<file path="config.mk">
export PLATFORM = ihp-sg13g2
export DESIGN_NAME = mux_2_1
export DESIGN_NICKNAME = d
export VERILOG_FILES = /design/src/rtl/mux_2_1.sv
export SDC_FILE = /design/constraint.sdc
export NUM_CORES = 1
export LEC_CHECK = 0
export BUFFER_PORTS_ARGS = -buffer_cell sg13g2_buf_2
export CORE_MARGIN = 20
export CORE_UTILIZATION = 40
export CTS_BUF_LIST = sg13g2_buf_4
export DETAILED_ROUTE_END_ITERATION = 6
export HOLD_SLACK_MARGIN = 0.08
export PLACE_DENSITY = 0.67
export SLEW_MARGIN = 5
export SYNTH_ARGS = -nofsm -noshare
export SYNTH_HDL_FRONTEND = slang
export SYNTH_SLANG_ARGS = --single-unit
</file>
<file path="constraint.sdc">
create_clock -name clk -period 2.11 [get_ports clk]
set_input_delay 0.422 -clock clk [delete_from_list [all_inputs] [get_ports clk]]
set_output_delay 0.422 -clock clk [all_outputs]
set_load 0.02 [all_outputs]
</file>
<file path="src/rtl/mux_2_1.sv">
// Advance-pulse source selector: run-mode prescaler tick or push-button step/repeat.
// Ports: clk, rst (async high), mode[1:0], change (async button), out (1-clk pulse). Option: DEBOUNCE_EN.
module mux_2_1 #(
  parameter int DIV           = 50_000_000,
  parameter int REPEAT_DELAY  = 25_000_000,
  parameter int REPEAT_PERIOD = 5_000_000,
  parameter int DEB_CYCLES    = 500_000
) (
  input  logic       clk,
  input  logic       rst,
  input  logic [1:0] mode,
  input  logic       change,
  output logic       out
);

  localparam logic [1:0] M_RUN  = 2'd0;
  localparam logic [1:0] M_STEP = 2'd1;
  localparam logic [1:0] M_REP  = 2'd2;
  localparam logic [1:0] M_HOLD = 2'd3;

  localparam int PW   = (DIV > 2) ? $clog2(DIV) : 1;
  localparam int RMAX = (REPEAT_DELAY > REPEAT_PERIOD) ?
                        REPEAT_DELAY : REPEAT_PERIOD;
  localparam int RW   = $clog2(RMAX + 1);

  logic          s1_q, s2_q, s3_q;
  logic [1:0]    fill_q;
  logic          armed;
  logic          filt;
  logic          rise;
  logic [PW-1:0] presc_q, presc_d;
  logic [RW-1:0] rep_q, rep_d;
  logic          ph_q, ph_d;
  logic          out_q, out_d;

  // The synchronizer holds reset zeros for its first edges; a level
  // already high at reset release must not look like a press.
  assign armed = (fill_q == 2'd3);

  always_ff @(posedge clk or posedge rst) begin
    if (rst) begin
      s1_q   <= 1'b0;
      s2_q   <= 1'b0;
      s3_q   <= 1'b0;
      fill_q <= 2'd0;
    end else begin
      s1_q <= change;
      s2_q <= s1_q;
      s3_q <= armed ? filt : s2_q;
      if (!armed) fill_q <= fill_q + 2'd1;
    end
  end

`ifdef DEBOUNCE_EN
  localparam int DW = $clog2(DEB_CYCLES + 1);

  logic          filt_q;
  logic [DW-1:0] deb_q;

  always_ff @(posedge clk or posedge rst) begin
    if (rst) begin
      filt_q <= 1'b0;
      deb_q  <= '0;
    end else if (!armed) begin
      filt_q <= s2_q;
      deb_q  <= '0;
    end else if (s2_q != filt_q) begin
      if (deb_q == DW'(DEB_CYCLES - 1)) begin
        filt_q <= s2_q;
        deb_q  <= '0;
      end else begin
        deb_q <= deb_q + 1'b1;
      end
    end else begin
      deb_q <= '0;
    end
  end

  assign filt = filt_q;
`else
  assign filt = s2_q;
`endif

  assign rise = armed & filt & ~s3_q;

  // Every counter falls back to zero unless its own mode keeps it
  // alive, so switching modes discards all pending progress.
  always_comb begin
    presc_d = '0;
    rep_d   = '0;
    ph_d    = 1'b0;
    out_d   = 1'b0;
    unique case (mode)
      M_RUN: begin
        out_d   = (presc_q == PW'(DIV - 1));
        presc_d = out_d ? '0 : presc_q + 1'b1;
      end
      M_STEP: out_d = rise;
      M_REP: begin
        if (filt) begin
          if (rise) begin
            out_d = 1'b1;
            rep_d = RW'(1);
          end else if (rep_q != '0) begin
            // ph_q: 0 = waiting initial delay, 1 = periodic phase
            if (rep_q == (ph_q ? RW'(REPEAT_PERIOD)
                               : RW'(REPEAT_DELAY))) begin
              out_d = 1'b1;
              rep_d = RW'(1);
              ph_d  = 1'b1;
            end else begin
              rep_d = rep_q + 1'b1;
              ph_d  = ph_q;
            end
          end
        end
      end
      M_HOLD: out_d = 1'b0;
      default: out_d = 1'b0;
    endcase
  end

  always_ff @(posedge clk or posedge rst) begin
    if (rst) begin
      presc_q <= '0;
      rep_q   <= '0;
      ph_q    <= 1'b0;
      out_q   <= 1'b0;
    end else begin
      presc_q <= presc_d;
      rep_q   <= rep_d;
      ph_q    <= ph_d;
      out_q   <= out_d;
    end
  end

  assign out = out_q;

endmodule

</file>
## Yosys cells after proc, flatten, opt, wreduce, memory -nomap -nowiden

Index checks and enable logic that the tools add are counted.

| storage, ports and cells | value |
|---|---|
| input port bits | 5 |
| register bits | 58 |
| output and inout bits | 1 |

| operators by class | value |
|---|---|
| reduce and logical (&&, ||, !) cells | 2 |
| bitwise logic cells | 3 |
| muxes and demuxes | 18 |
| equality and inequality tests | 7 |
| add/sub/neg operators | 3 |

Operators with widths:

| cell | number |
|---|---|
| $mux W25 | 6 |
| $mux W26 | 2 |
| $add A26 B1 Y26 const B | 1 |
| $eq A26 B26 Y1 const B | 1 |
| $add A25 B1 Y25 const B | 1 |
| $eq A25 B25 Y1 | 1 |
| $reduce_bool A25 Y1 | 1 |
| $mux W1 | 9 |
| $eq A2 B2 Y1 const B | 3 |
| $ne A5 B5 Y1 const B | 1 |
| $pmux W1 S4 | 1 |
| $add A2 B1 Y2 const B | 1 |
| $and A1 B1 Y1 | 2 |
| $eq A2 B1 Y1 const B | 1 |
| $logic_not A2 Y1 | 1 |
| $not A1 Y1 | 1 |

## Depth between registers and ports, before layout

Gate-level depths: netlist (run 1).

| logic depth | value |
|---|---|
| depth after elaboration | 7 |
| depth in mapped cells | 7 |
| depth with buffers taken out | 5 |

## Worst setup path after synthesis (run 1)

OpenSTA, ideal clock, no wires.

| timing path | value |
|---|---|
| path type | flip-flop to flip-flop |
| start | register rep_q[0] |
| end | register rep_q[13] |
| setup slack | 0.945 ns |
| stages on the path, launching flop included | 6 |
| data required time | 1.990 ns |
| period minus slack after synthesis | 1.165 ns |
| data arrival time | 1.045 ns |
| buffers on the path | 0 |
| cells stage by stage | dfrbpq_1 -> nand4_1 -> nor3_2 -> nand4_1 -> xor2_1 -> nor2_2 |

| on the way | value |
|---|---|
| word-level cells in the longest chain between the ends | 6 |

Ends and longest elaborated chain:

| what | line | RTL |
|---|---|---|
| start: declaration | 32 | `logic [RW-1:0] rep_q, rep_d;` |
| start signal: assignment | 131 | `rep_q <= rep_d;` |
| $add A25 B1 Y25 or $eq A25 B25 Y1 (tied branches) | 112, 106 |  |
| $mux W25 | 106 | `if (rep_q == (ph_q ? RW'(REPEAT_PERIOD)` |
| $mux W25 (*) | 104 | `end else if (rep_q != '0) begin` |
| $mux W25 (*) | 101 | `if (rise) begin` |
| $mux W25 (*) | 100 | `if (filt) begin` |
| $mux W25 (*) | 93 | `unique case (mode)` |
| via rep_d[13] | 32 |  |

Mark *: on every way through the listed nets, which the timed path passes. The rest lies on a longest branch.
A chain may end at the register's enable or synchronous reset.

## Worst setup path in the final report (run 1)

| timing path | value |
|---|---|
| start | register rep_q[10] |
| end | register rep_q[21] |

Same word-level chain as after synthesis.

==> key figures, run 1 <==
Route
  • Vias: between 2000 and 2500
  • DRT Metal2 WL: between 3000 and 4000 um
  • Drt total wl: 7120 um
  • DRC: 0
  • Post-route ant nets: 0
  • WL Metal3: around 3400 um
  • Drt wl/cell: 21.9 um
  • Drt via density: ~6.2
  • DR WL Metal4: around 44 um
  • Iter 0 DRT Violations: 75
  • 1st-pass router iterations: 4

Clocking
  • CTS root buf: buf_4
  • TritonCTS clock tree: built
  • Setup bufs post-CTS: 0
  • # hold bufs at CTS: 0
  • Clock latency on the worst-skew pair: 0.28 ns
  • Cts repair resizes: 0
  • Worst-path clk slew: ~0.040 ns
  • Bufs on Longest Clock Path: 2
  • Total CTS buffers: 17
  • H-tree depth: 4
  • Clock Sinks: 58

Power
  • PD cells: between 300 and 400 mW/mm2
  • Peak supply drop: ~2800 uV
  • Leakage power: about 450 nW

Critical path
  • Setup crit start kind: flop
  • WP data arrival: 1.76 ns
  • FF-to-FF Start: rep_q[10]$_DFF_PP0_
  • Crit-path slowest cell: o21ai_1
  • Setup slack, reg-to-reg: between 0.5 and 0.6 ns
  • Register-to-Register Path Depth: 6
  • WP data required: 2.27 ns
  • Slowest cell delay on critical path: 0.37 ns
  • Top delay family on crit path: simple AND/OR/NAND/NOR gates
  • Setup CP Type: flop to flop
  • WP buf/inv: 1
  • R2R Path End: rep_q[21]$_DFF_PP0_
  • Critical Path Stages: 6
  • Critical Path End Type: flop
  • Worst-path cell chain: nor3_1 -> nand3_1 -> or3_1 -> o21ai_1 -> buf_1 -> nor2_2
  • Max FO, Critical Path: 8
  • CP Launch Point: rep_q[10]$_DFF_PP0_

Finish
  • Layout cell share with drive strength beyond 1: about an eighth
  • Most frequent cells in the layout: dfrbpq_1, nor2_1, xor2_1
  • Fin util: ~45%
  • Antenna Cells: 0
  • Final #Nets: around 330
  • Fill count: 745
  • Most common cell after layout, fill and taps aside: dfrbpq_1
  • Area Growth Syn to Fin: 6.75%
  • Non-Filler Instances: 325

Floorplanning
  • Core footprint: 0.0125 mm2
  • Standard-cell rows: 29
  • Tap cells: 0
  • Full die area: ~0.024 mm2
  • Die H: between 150 and 200 um
  • I/O pins: 6
  • Die Wd: 155 um
  • Initial Utilization: 42.0%

Yosys
  • Register area share after synthesis: between 50% and 60%
  • Avg Inst Size Synth: roughly 18 um2
  • Compound-Gate Fraction of Synth Area: a little over 1%
  • Synth unique cells: 29
  • Mux cell area share after synthesis: 0%
  • Simple-Gate Fraction of Synth Area: between 20% and 30%
  • Main synth FF type: dfrbpq_1
  • Cell Area, Synth: around 0.0053 mm2
  • Syn Inst Count: approximately 290
  • Syn. warnings: 1
  • Area contributors post-synth: dfrbpq_1, xor2_1, nor2_1
  • Post-synth top area share: a little over half
  • Post-synthesis xor/xnor area fraction: approximately 14%
  • FF+latch count, synth: between 50 and 60
  • Largest family of logic cells by synthesized area: simple AND/OR/NAND/NOR gates
  • Dominant cell type by area after synthesis: dfrbpq_1
  • Net Count, Synth: 292

STA
  • Setup TNS: 0 ns
  • Final min period: around 1.6 ns
  • Max Freq: approximately 0.62 GHz
  • Clock Skew: between 0.005 and 0.006 ns
  • Finish-stage setup viols: 0
  • Slew Viols, Final: 0
  • Final hold vios: 0
  • Tcrit/Tclk final: around three quarters
  • Max-fanout violation count: 1
  • Slew headroom: between 80 and 90%
  • Worst-margin pin slew: roughly 0.43 ns
  • RSZ-0062 raised after global routing: no

Global routing
  • Overflow after GRT: 0
  • Total global-route track usage: between 4 and 5%
  • Wire length of the first global-routing pass: ~12000 um
  • Vias in the first global route: slightly above 2000
  • Largest net degree at the start of global routing: 17
  • Initial antenna violation count: 0

Placed design
  • Dpl hpwl: 5130 um
  • GP Congestion: approximately 0.48
  • Inst Count DP: about 300
  • Buffers on Ports: 5

Flow run
  • Maxcap violations: 0

Min path
  • WHS Endpoint: filt$_DFF_PP0_
  • Hold_sp: s1_q$_DFF_PP0_
  • Worst hold path cell count: 0
  • Hold Crit Class: flop to flop

Outcome
  • Failing checks: fanout limit
  • Status: complete, but fails checks
==> cell usage after synthesis (2+ instances only) <==
cell type and n:
or3_1 2, o21ai_1 4, nor2_2 11, and2_1 9, or2_1 3, nor2b_1 3, nand2b_1 3, nor2_1 43
nand4_1 24, nor4_2 4, inv_1 6, nor4_1 7, and4_1 2, buf_8 2, nor3_2 2, nand2_1 19
xor2_1 36, nor3_1 6, buf_1 4, a21oi_1 2, and3_1 4, nand3_1 15, dfrbpq_1 58, xnor2_1 13
==> final cells by class <==
cell class | count | area (um2) | share of cell area (%)
Clock buffer | 17 | 247 | 4.39
Clock inverter | 6 | 32.7 | 0.581
Multi-Input combinational cell | 215 | 2290 | 40.8
Timing Repair Buffer | 23 | 176 | 3.13
Sequential cell | 58 | 2840 | 50.5
Inverter | 6 | 32.7 | 0.581
==> worst max-delay path by stage <==
stage	slack, ns	endpoint
2_1_floorplan	0.46	fill_q[0]$_DFFE_PP0N_
3_3_place_gp	0.52	rep_q[13]$_DFF_PP0_
3_5_place_dp	0.50	rep_q[21]$_DFF_PP0_
4_1_cts	0.49	rep_q[21]$_DFF_PP0_
5_1_grt	0.36	rep_q[21]$_DFF_PP0_
6_report	0.50	rep_q[21]$_DFF_PP0_
==> metrics by stage <==
step	hold WS [ns]	area, um2	total power, mW	worst slack [ns]
final	0.195	5620	2.09	0.502
after global routing	0.199	5620	2.15	0.364
after CTS	0.194	5620	2.10	0.486
after detailed placement	0.185	5340	1.54	0.497
after global placement	0.186	5340	1.54	0.517
after floorplan	0.184	5270	1.53	0.463
==> cell families after synthesis <==
logic type      Yosys count
simple gates            160
flops                    58
xor+xnor                 49
buf+inv                  14
compound gates            6
==> flip-flops by register name, indices dropped and copies added (netlist names) <==
register and count:
rep_q 25, filt 1, ph_q 1, out 1
s1_q 1, fill_q 2, s3_q 1, presc_q 26
==> where the power goes <==
part	total (mW)	internal (mW)	switching [mW]
Clock	0.562	0.300	0.262
Combinational	0.0386	0.0109	0.0277
Sequential	1.49	1.48	0.00250
==> worst register-to-register path, stage by stage, from the launching register on <==
cell      delay [ns]
dfrbpq_1        0.25
nor3_1          0.13
nand3_1         0.13
or3_1           0.21
o21ai_1         0.37
buf_1           0.32
nor2_2          0.08
==> routing by layer <==
layer | up-vias | part of all wire [%] | GRT usage [%]
Metal3 | 14 | 47 | 7.70
Metal5 | - | 0 | 0
Metal2 | 919 | 52 | 10.7
Metal1 | 1095 | - | -
Metal4 | 0 | 0.62 | 0
Note: power is estimated with default switching activity, not from simulation.
==> inputs of run 2 (changes only) <==
- PLACE_DENSITY: 0.67 -> 0.69
- clock period: 2.11 -> 1.3 ns (I/O delays scaled with it)
==> run 2 against run 1 <==
The run still ends with fanout limit unresolved. Via count is 3.5% higher. Fmax increased by 31%. Worst hold slack improved by 0.0046 ns. Sequential power grew 62%. Register-to-register slack lost 0.43 ns. Global-route usage down 0.058 points. First-iteration DRC count up 93%. Non-clock buffer count up 26. Routed wire length rose by 2.1%. Critical endpoint is now presc_q[16]$_DFF_PP0_. Largest power group unchanged. Highest routed layer unchanged.
==> key figures, run 2 (same netlist as run 1, synthesis figures left out) <==
STA
  • RSZ-0062 raised after global routing: no
  • Slew headroom: about nine tenths
  • Worst-margin pin slew: 0.294 ns
  • Max-fanout violation count: 1
  • Final min period: 1.22 ns
  • Finish-stage setup viols: 0
  • Tcrit/Tclk final: between 90% and 100%
  • Setup TNS: 0 ns
  • Max Freq: slightly above 0.8 GHz
  • Clock Skew: 0.00403 ns
  • Final hold vios: 0
  • Hold Slack: between 0.15 and 0.2 ns
  • Slew Viols, Final: 0

Global routing
  • Vias in the first global route: between 2000 and 2500
  • Initial antenna violation count: 0
  • Total global-route track usage: approximately 4.5%
  • Overflow after GRT: 0
  • Wire length of the first global-routing pass: between 10000 and 15000 um
  • Largest net degree at the start of global routing: 17

Route
  • DRT Metal2 WL: just under 4000 um
  • 1st-pass router iterations: 4
  • WL Metal3: between 3000 and 4000 um
  • DRC: 0
  • Drt total wl: 7270 um
  • Drt wl/cell: 20.7 um
  • Vias: ~2100
  • Post-route ant nets: 0
  • DR WL Metal4: just under 80 um
  • Iter 0 DRT Violations: roughly 150
  • Drt via density: roughly 6.0

Clocking
  • Worst-path clk slew: roughly 0.040 ns
  • Clock latency on the worst-skew pair: around 0.28 ns
  • TritonCTS clock tree: built
  • Total CTS buffers: 17
  • CTS root buf: buf_4
  • H-tree depth: 4
  • Clock Sinks: between 50 and 60
  • Bufs on Longest Clock Path: 2

Finish
  • Most frequent cells in the layout: dfrbpq_1, nor2_1, xor2_1
  • Most common cell after layout, fill and taps aside: dfrbpq_1
  • Largest reg by FF count: presc_q
  • Fin util: approximately 47%
  • Design Area, Final: between 0.005 and 0.006 mm2
  • Antenna Cells: 0
  • Area Growth Syn to Fin: 12.3%
  • Max reg flops: 26
  • Layout cell share with drive strength beyond 1: 17.4%
  • Top Registers: presc_q (26), rep_q (25), fill_q (2)
  • Final #Nets: 352

Power
  • Tot Pwr: 3.39 mW
  • Peak supply drop: around 3700 uV
  • Leakage power: 438 nW
  • PD cells: 574 mW/mm2

Floorplanning
  • Die Wd: 155 um
  • Tap cells: 0
  • Initial Utilization: a little over two fifths
  • Die H: around 150 um
  • Core footprint: roughly 0.013 mm2
  • Full die area: between 0.02 and 0.025 mm2
  • I/O pins: 6
  • Standard-cell rows: 29

Critical path
  • Critical Path End Type: flop
  • Max FO, Critical Path: 6
  • WP data arrival: roughly 1.4 ns
  • Crit-path slowest cell: dfrbpq_2
  • WP data required: 1.46 ns
  • CP Launch Point: presc_q[1]$_DFF_PP0_
  • Crit-path most repeated cell: nand4_1
  • Setup CP Type: flop to flop
  • Worst-path cell chain: nand4_1 -> buf_2 -> nor4_2 -> buf_1 -> nand4_1 -> xor2_1 -> nor2_1
  • Setup crit start kind: flop
  • Slowest cell delay on critical path: ~0.2 ns
  • FF-to-FF Start: presc_q[1]$_DFF_PP0_

Placed design
  • Dpl hpwl: 5190 um
  • Placed cell area: around 0.0055 mm2
  • Buffers on Ports: 5
  • GP Congestion: ~0.48

Outcome
  • Failing checks: fanout limit
  • Status: complete, but fails checks

Min path
  • Hold Crit Class: flop to flop
  • Hold_sp: s1_q$_DFF_PP0_

Flow run
  • Maxcap violations: 0
-- run 2: cell count changes in the layout (fill, tap and decap cells not counted), moves of 2 or more --
cell | before | now
buf_1 | 18 | 30
buf_2 | 5 | 13
buf_4 | 17 | 21
dfrbpq_1 | 58 | 54
dfrbpq_2 | 0 | 4
nor4_1 | 7 | 5
nor4_2 | 4 | 6
-- run 2: per-layer routing --
metal | track usage, % | part of all wire, % | up-vias
Metal2 | 10.9 | 54 | 929
Metal5 | 0 | 0 | -
Metal3 | 7.36 | 44 | 18
Metal4 | 0 | 1.1 | 0
Metal1 | - | - | 1152
-- run 2: path summary, 6_finish.rpt --
path                                          to  slack, ns  cells after the start
max in group asynchronous    rep_q[19]$_DFF_PP0_       0.71                      4
min                               filt$_DFF_PP0_       0.20                      0
min reg2reg                       filt$_DFF_PP0_       0.20                      0
max reg2reg                presc_q[16]$_DFF_PP0_       0.08                      7
max                        presc_q[16]$_DFF_PP0_       0.08                      7
min in group asynchronous   presc_q[6]$_DFF_PP0_       0.24                      2
-- run 2: layout make-up --
class / instances / area, um2
Multi-Input combinational cell: 215 / 2320
Clock inverter: 6 / 32.7
Clock buffer: 17 / 247
Sequential cell: 58 / 2850
Fill cell: 720 / 6610
Inverter: 6 / 34.5
Timing Repair Buffer: 49 / 434
-- run 2: per-stage QoR --
stage,instances,setup WS [ns]
global placement,320,0.0296
floorplan,287,0.135
detailed placement,320,0.0338
CTS,344,0.00822
global route,351,0.00318
finish,351,0.0757
-- run 2: critical path, delay by kind of cell (launching register included) --
family,cells,cell delay (ns)
xor+xnor,1,0.12
buf+inv,2,0.30
flops,1,0.20
simple gates,4,0.50
-- run 2: report_power, final --
part	internal, mW	switching [mW]	total, mW
Combinational	0.0272	0.0480	0.0753
Sequential	2.41	0.00249	2.41
Clock	0.487	0.421	0.908
-- run 2: timing repair --
item	in CTS	in global routing
endpoints found under the hold margin	1	0
hold buffers	1	0
setup buffers	0	7
endpoints found under the setup margin	0	27
resized for setup	0	12
==> inputs of run 3 (changes only) <==
- PLACE_DENSITY: 0.69 -> not set
- PLACE_DENSITY_LB_ADDON: not set -> 0.08
==> run 3 against run 2 <==
The run still ends with fanout limit unresolved. Worst setup slack improved by 0.0050 ns. Sequential power barely moved. Register-to-register slack barely moved. Non-clock buffer count rose by 4. Critical path type unchanged. Largest cell class unchanged. First-iteration DRC count fell by 48%.
==> key figures, run 3 (same netlist as run 1, synthesis figures left out) <==
Outcome
  • Status: complete, but fails checks
  • Failing checks: fanout limit

Placed design
  • GP Congestion: around 0.47
  • Buffers on Ports: 5
  • Dpl hpwl: approximately 5600 um

Global routing
  • Initial antenna violation count: 0
  • Wire length of the first global-routing pass: around 13000 um
  • Vias in the first global route: 2315
  • Total global-route track usage: between 4 and 5%
  • Overflow after GRT: 0
  • Largest net degree at the start of global routing: 17

STA
  • Final hold vios: 0
  • Finish-stage setup viols: 0
  • Max Freq: roughly 0.82 GHz
  • Final min period: about 1.2 ns
  • Clock Skew: roughly 0.0050 ns
  • Slew headroom: about nine tenths
  • Max-fanout violation count: 1
  • Worst-margin pin slew: ~0.24 ns
  • Setup TNS: 0 ns
  • Slew Viols, Final: 0
  • Tcrit/Tclk final: ~94%
  • Hold Slack: approximately 0.2 ns
  • RSZ-0062 raised after global routing: yes

Power
  • Comb power frac: 2.3%
  • Cell Int Power: 2.92 mW
  • Leakage power: about 430 nW
  • Clk pwr share: a little over a quarter
  • Flop pwr share: 70.7%
  • P_sw: approximately 0.49 mW
  • PD cells: 573 mW/mm2
  • Peak supply drop: about 3700 uV
  • Switching Share: 14.2%

Route
  • Iter 0 DRT Violations: 76
  • DRT Metal2 WL: around 3700 um
  • DRC: 0
  • Drt wl/cell: around 22 um
  • Vias: between 2000 and 2500
  • 1st-pass router iterations: 5
  • Drt via density: 6.17
  • DR WL Metal4: between 150 and 200 um
  • Highest metal used: Metal4
  • Post-route ant nets: 0
  • WL Metal3: 3950 um
  • Drt total wl: 7870 um

Floorplanning
  • Tap cells: 0
  • Die H: around 150 um
  • Core footprint: approximately 0.013 mm2
  • Initial Utilization: 42.0%
  • Standard-cell rows: 29
  • Die Wd: about 150 um
  • I/O pins: 6
  • Full die area: roughly 0.024 mm2

Critical path
  • Top delay family on crit path: simple AND/OR/NAND/NOR gates
  • Max FO, Critical Path: 6
  • Setup CP Type: flop to flop
  • Crit-path slowest cell: dfrbpq_1
  • WP data arrival: between 1 and 1.5 ns
  • WP buf/inv: 2
  • Setup crit start kind: flop
  • Slowest cell delay on critical path: around 0.24 ns
  • Critical Path End Type: flop
  • Worst-path cell chain: nand2_1 -> nor4_1 -> a21oi_1 -> o21ai_1 -> buf_2 -> buf_4 -> nor2_1
  • WP data required: 1.47 ns

Finish
  • Max reg flops: 26
  • Fill count: between 700 and 800
  • Most frequent cells in the layout: dfrbpq_1, nor2_1, xor2_1
  • Area Growth Syn to Fin: 13.0%
  • Final #Nets: about 360
  • Largest reg by FF count: presc_q
  • Antenna Cells: 0
  • Most common cell after layout, fill and taps aside: dfrbpq_1
  • Layout cell share with drive strength beyond 1: around 15%
  • Top Registers: presc_q (26), rep_q (25), fill_q (2)

Clocking
  • TritonCTS clock tree: built
  • Clock Sinks: just under 60
  • Bufs on Longest Clock Path: 2
  • H-tree depth: 4
  • Clock latency on the worst-skew pair: between 0.2 and 0.3 ns
  • Total CTS buffers: 17
  • Worst-path clk slew: around 0.04 ns
  • CTS root buf: buf_4

Min path
  • Hold Crit Class: flop to flop

Flow run
  • Maxcap violations: 0
-- run 3: cell count changes in the layout (fill, tap and decap cells not counted), sizes merged --
| cell | previous run | this run |
|---|---|---|
| buf | 65 | 69 |
-- run 3: metrics by stage --
| step | setup WS, ns | power [mW] | instance area [um2] | instances | util (%) |
|---|---|---|---|---|---|
| finish | 0.0807 | 3.41 | 5950 | 355 | 47.5 |
| global route | -0.0153 | 3.53 | 5950 | 355 | 47.5 |
| CTS | 0.0257 | 3.44 | 5870 | 351 | 46.9 |
| detailed placement | 0.0415 | 2.51 | 5570 | 327 | 44.5 |
| global placement | 0.0699 | 2.51 | 5570 | 327 | 44.5 |
| floorplan | 0.135 | 2.48 | 5270 | 287 | - |
-- run 3: final cells by class --
cell class	count	area (um2)	share of cell area (%)
clock inverters	6	32.7	0.549
multi-input cells	215	2310	38.9
inverters	6	34.5	0.580
flip-flops and latches	58	2840	47.8
repair buffers	53	479	8.05
clock buffers	17	247	4.15
-- run 3: power groups by stage --
stage,Clock [mW],Combinational (mW),Sequential (mW)
after floorplan,0,0.0435,2.44
after global placement,0,0.0758,2.44
after detailed placement,0,0.0755,2.44
after CTS,0.953,0.0776,2.41
after global routing,1.03,0.0895,2.41
final,0.920,0.0797,2.41
-- run 3: what timing repair did --
action	4_1_cts	5_1_grt
resized for setup	0	9
setup endpoints to repair	0	29
endpoints found under the hold margin	1	0
setup buffers	0	4
hold buffers	1	0
-- run 3: final timing paths --
kind	from	to	slack, ns	cells after the start
max in group asynchronous	rst	presc_q[6]$_DFF_PP0_	0.70	4
min in group asynchronous	rst	rep_q[13]$_DFF_PP0_	0.21	2
min	s1_q$_DFF_PP0_	filt$_DFF_PP0_	0.20	0
max	rep_q[12]$_DFF_PP0_	rep_q[8]$_DFF_PP0_	0.08	7
max reg2reg	rep_q[12]$_DFF_PP0_	rep_q[8]$_DFF_PP0_	0.08	7
min reg2reg	s1_q$_DFF_PP0_	filt$_DFF_PP0_	0.20	0
-- run 3: per-layer routing --
layer / global-route usage, % / up-vias
Metal1: - / 1165
Metal2: 10.7 / 982
Metal3: 9.00 / 43
Metal4: 0 / 0
Metal5: 0 / -
